[src/rtl/latch_write_ctrl.sv]
// Write sequencer for an external latch bank: set up LD, pulse LEN, hold, then
// read back true/complement outputs and flag a mismatch.
module latch_write_ctrl #(
  parameter int WIDTH     = 8,
  parameter int SETUP_CYC = 2,
  parameter int PULSE_CYC = 3,
  parameter int HOLD_CYC  = 2
) (
  input  logic             i_clk,
  input  logic             i_rst_n,
  input  logic             i_start,
  input  logic [WIDTH-1:0] i_din,
  output logic [WIDTH-1:0] o_ld,
  output logic             o_len,
  input  logic [WIDTH-1:0] i_lq,
  input  logic [WIDTH-1:0] i_lqn,
  output logic             o_busy,
  output logic             o_done,
  output logic             o_err,
  output logic [7:0]       o_err_cnt
);

  // state | meaning
  // IDLE  | waiting for START, LD held from last write
  // SETUP | LD stable, LEN low, SETUP_CYC cycles
  // PULSE | LEN high, PULSE_CYC cycles
  // HOLD  | LD stable after LEN falls, HOLD_CYC cycles
  // CHECK | one cycle; read back compared at exit edge
  typedef enum logic [2:0] {
    S_IDLE,
    S_SETUP,
    S_PULSE,
    S_HOLD,
    S_CHECK
  } state_t;

  localparam logic [3:0] SETUP_LD = 4'(SETUP_CYC - 1);
  localparam logic [3:0] PULSE_LD = 4'(PULSE_CYC - 1);
  localparam logic [3:0] HOLD_LD  = 4'(HOLD_CYC - 1);

  state_t           r_state;
  logic [3:0]       r_cnt;
  logic [WIDTH-1:0] r_ld;
  logic             r_len;
  logic             r_busy;
  logic             r_done;
  logic             r_err;
  logic [7:0]       r_err_cnt;
  logic             w_err;

  assign w_err = (i_lq != r_ld) || (i_lqn != ~i_lq);

  always_ff @(posedge i_clk) begin
    if (!i_rst_n) begin
      r_state   <= S_IDLE;
      r_cnt     <= '0;
      r_ld      <= '0;
      r_len     <= 1'b0;
      r_busy    <= 1'b0;
      r_done    <= 1'b0;
      r_err     <= 1'b0;
      r_err_cnt <= '0;
    end else begin
      r_done <= 1'b0;
      case (r_state)
        S_IDLE: begin
          if (i_start) begin
            r_ld    <= i_din;
            r_cnt   <= SETUP_LD;
            r_busy  <= 1'b1;
            r_state <= S_SETUP;
          end
        end
        S_SETUP: begin
          if (r_cnt == 4'd0) begin
            r_cnt   <= PULSE_LD;
            r_len   <= 1'b1;
            r_state <= S_PULSE;
          end else begin
            r_cnt <= r_cnt - 4'd1;
          end
        end
        S_PULSE: begin
          if (r_cnt == 4'd0) begin
            r_cnt   <= HOLD_LD;
            r_len   <= 1'b0;
            r_state <= S_HOLD;
          end else begin
            r_cnt <= r_cnt - 4'd1;
          end
        end
        S_HOLD: begin
          if (r_cnt == 4'd0) begin
            r_state <= S_CHECK;
          end else begin
            r_cnt <= r_cnt - 4'd1;
          end
        end
        S_CHECK: begin
          r_err   <= w_err;
          r_done  <= 1'b1;
          r_busy  <= 1'b0;
          r_state <= S_IDLE;
          // error counter saturates rather than wrapping
          if (w_err && (r_err_cnt != 8'hFF)) begin
            r_err_cnt <= r_err_cnt + 8'd1;
          end
        end
        default: begin
          r_len   <= 1'b0;
          r_busy  <= 1'b0;
          r_state <= S_IDLE;
        end
      endcase
    end
  end

  assign o_ld      = r_ld;
  assign o_len     = r_len;
  assign o_busy    = r_busy;
  assign o_done    = r_done;
  assign o_err     = r_err;
  assign o_err_cnt = r_err_cnt;

endmodule
[config.mk]
export PLATFORM = ihp-sg13g2
export DESIGN_NAME = latch_write_ctrl
export DESIGN_NICKNAME = d
export VERILOG_FILES = /design/src/rtl/latch_write_ctrl.sv
export SDC_FILE = /design/constraint.sdc
export NUM_CORES = 1
export LEC_CHECK = 0
export ABC_CLOCK_PERIOD_IN_PS = 1000
export BUFFER_PORTS_ARGS = -buffer_cell sg13g2_buf_2
export CAP_MARGIN = 5
export CORE_UTILIZATION = 48
export DETAILED_ROUTE_END_ITERATION = 12
export GPL_ROUTABILITY_DRIVEN = 1
export MAX_ROUTING_LAYER = Metal4
export PLACE_DENSITY = 0.87
export SLEW_MARGIN = 20
export SYNTH_ARGS = -nofsm -noshare
export SYNTH_HDL_FRONTEND = slang
export SYNTH_SLANG_ARGS = --single-unit
[constraint.sdc]
create_clock -name i_clk -period 1 [get_ports i_clk]
set_input_delay 0.05 -clock i_clk [delete_from_list [all_inputs] [get_ports i_clk]]
set_output_delay 0.05 -clock i_clk [all_outputs]
set_load 0.01 [all_outputs]
==> impl_metrics.ini <==
[yosys]
avgSynthCellArea_sq_um = 16.2
syn_inst = 179
synth-seq-cells = 27
ys_seq_area_share_pct = 45.5
yosys_warnings = 1
ys_types = 27
syn-cell-area_sq_um = 2910

[timing]
hold_viol = 0
fmax_mhz = 972
fin_skew_ns = 0.00406
hold_slack_ns = 0.106
setup_ws_ns = -0.0290
layout_min_cycle_time_ns = 1.03
setup-violations-final = 6
worst_pin_slew_ns = 0.193
slew_headroom_pct = 92.3
fanout_violations = 0
slew_violations = 0
final.period_utilization_pct = 103
rsz0062_at_grt = yes

[finish]
seqCellArea_sq_um = 1340
drive_gt1_share_pct = 26.6
diodes = 0
multiInputGateArea_sq_um = 1450
final_common_cell = buf_2
fillers = 323
fin_nets = 316
final_area_sq_um = 3860
fin_cells = 290
layout_common_cells = buf_2 (50), buf_1 (34), tiehi (27), and2_1 (19), dfrbpq_1 (17)
syn_to_final_growth_pct = 32.7

[clock_tree]
clockBufferDepth = 2
cts_buffers = 5
cts_root_buffer = buf_4
path_clk_slew_ns = 0.05
clock_latency_ns = 0.20
clkSinkCount = 27
cts_hold_buf = 0
cts_max_level = 2
cts_tree = built

[min_path]
min_from = i_din[2]
holdCritPathClass = in2reg

[status]
violations = negative setup slack
outcome = finished, violations left

[global_routing]
grt_util_metal3_pct = 8.83
metal2_usage_pct = 19.4
grt_usage_pct = 9.37
grt_pass1_vias = 1568
grt_util_metal4_pct = 0
grt_pass1_wl_microns = 9460
busiest_layer = Metal2
grt_max_degree = 9
gr-total-overflow = 0
antenna_found_initial = 0

[floorplan]
initial_core_util_pct = 49.8
row_count = 20
core-area_sq_um = 5840
taps = 0
die-area_sq_um = 12700
die_h_microns = 113
die_w_microns = 113
io_pins = 47

[placed_design]
gp_congestion = 0.628
portBuffers = 46
dp_cells = 278
dp_hpwl_microns = 4590
post-place-ws_ns = -0.0483
dpl_cell_area_sq_um = 3680

[power]
total_power_mw = 3.27
p_leak_nw = 140
ir_drop_mv = 7.91
p_per_area_nw_per_um2 = 847

[critical_path]
startpoint_type = register
required_ns = 1.08
slowest_delay_ns = 0.30
arrival_ns = 1.11
crit_type = reg2reg
slowest_stage = and4_2
path_delay_family = simple AND/OR/NAND/NOR gates
cp-startpoint = o_ld[6]
critPathMaxFanout = 7
worstSetupEndpointType = register
crit_chain = nand3b_1 -> o21ai_1 -> and4_2 -> a21oi_1 -> mux2_1
path_buf_inv = 0
regToRegStartpoint = o_ld[6]

[route]
drtIter0Drc = 81
vias = 1530
vias_per_cell = 5.28
drt_wl_total_microns = 5840
first_pass_iters = 6
ant_nets = 0
drc_errors = 0
post_drt_wl_per_cell_microns = 20.1

[flow_run]
drv_cap = 0
[layer usage]
metal	part of all wire [%]	wire length, microns
Metal5	0	0
Metal4	2.5	144
Metal3	36	2120
Metal2	61	3580
[synthesized netlist by cell type, drive strengths merged]
cell type,instances,area (sq um)
nor4,2,32.7
and4,3,45.4
nor2,14,105
nor3,6,54.4
nand2,10,72.6
o21ai,15,136
and3,1,12.7
nand4,7,76.2
nand3b,8,102
xnor2,1,14.5
a21oi,13,118
a221oi,3,43.5
buf,7,107
tiehi,1,7.26
or2,1,9.07
inv,9,49.0
mux2,15,272
nand3,5,45.4
dfrbpq,27,1320
and2,20,181
nand2b,11,99.8
[state kept, by name (all words and copies together), names as in the netlist]
name and count:
r_cnt 4, o_len 1, o_busy 1, o_ld 8, o_err_cnt 8, r_state 3, o_err 1, o_done 1
[layout make-up]
class	count	area share (%)
tie	27	5.08
sequential	27	34.8
inverter	9	1.27
clock buffer	7	2.26
clock inverter	1	0.141
timing repair buffer	84	19.0
multi-input combinational	135	37.5
[power breakdown]
part / internal [mW] / total, mW / switching, mW
logic: 0.544 / 1.03 / 0.488
registers: 1.71 / 1.79 / 0.0819
clock network: 0.211 / 0.449 / 0.238
total: 2.46 / 3.27 / 0.808
[worst reg2reg max path: stages (launching register included)]
cell	delay, ns
dfrbpq_1	0.20
nand3b_1	0.09
o21ai_1	0.07
and4_2	0.30
a21oi_1	0.11
mux2_1	0.15
[final timing paths]
path	end	slack [ns]	depth (start not counted)
max	o_err_cnt[3]	-0.03	5
min reg2reg	o_busy	0.31	2
max reg2reg	o_err_cnt[3]	-0.03	5
min	o_ld[2]	0.11	3
[through the flow]
| step | TNS, ns | utilization, % |
|---|---|---|
| 3_5_place_dp | -0.219 | 63.0 |
| 5_1_grt | -0.956 | 66.0 |
| 6_report | -0.109 | 66.0 |
| 3_3_place_gp | -0.0440 | 63.0 |
| 2_1_floorplan | -0.0256 | - |
| 4_1_cts | -0.0706 | 65.0 |
[what timing repair did]
item                       CTS  global route
gates resized for setup      6            11
pin swaps                    3            12
setup buffers                1             3
setup endpoints to repair   15            21
[logic make-up (layout without fill, tap and decap cells)]
kind of cell / after synthesis / count (layout) / share of synthesized area, %
and+or+nand+nor: 88 / 88 / 28.8
AOI/OAI and AO/OA: 31 / 31 / 10.2
DFF: 27 / 27 / 45.5
buffers and inverters: 16 / 101 / 5.37
muxes: 15 / 15 / 9.36
other: 1 / 27 / 0.250
xor gates and xnor gates: 1 / 1 / 0.499
Note: power is estimated with default switching activity, not from simulation.
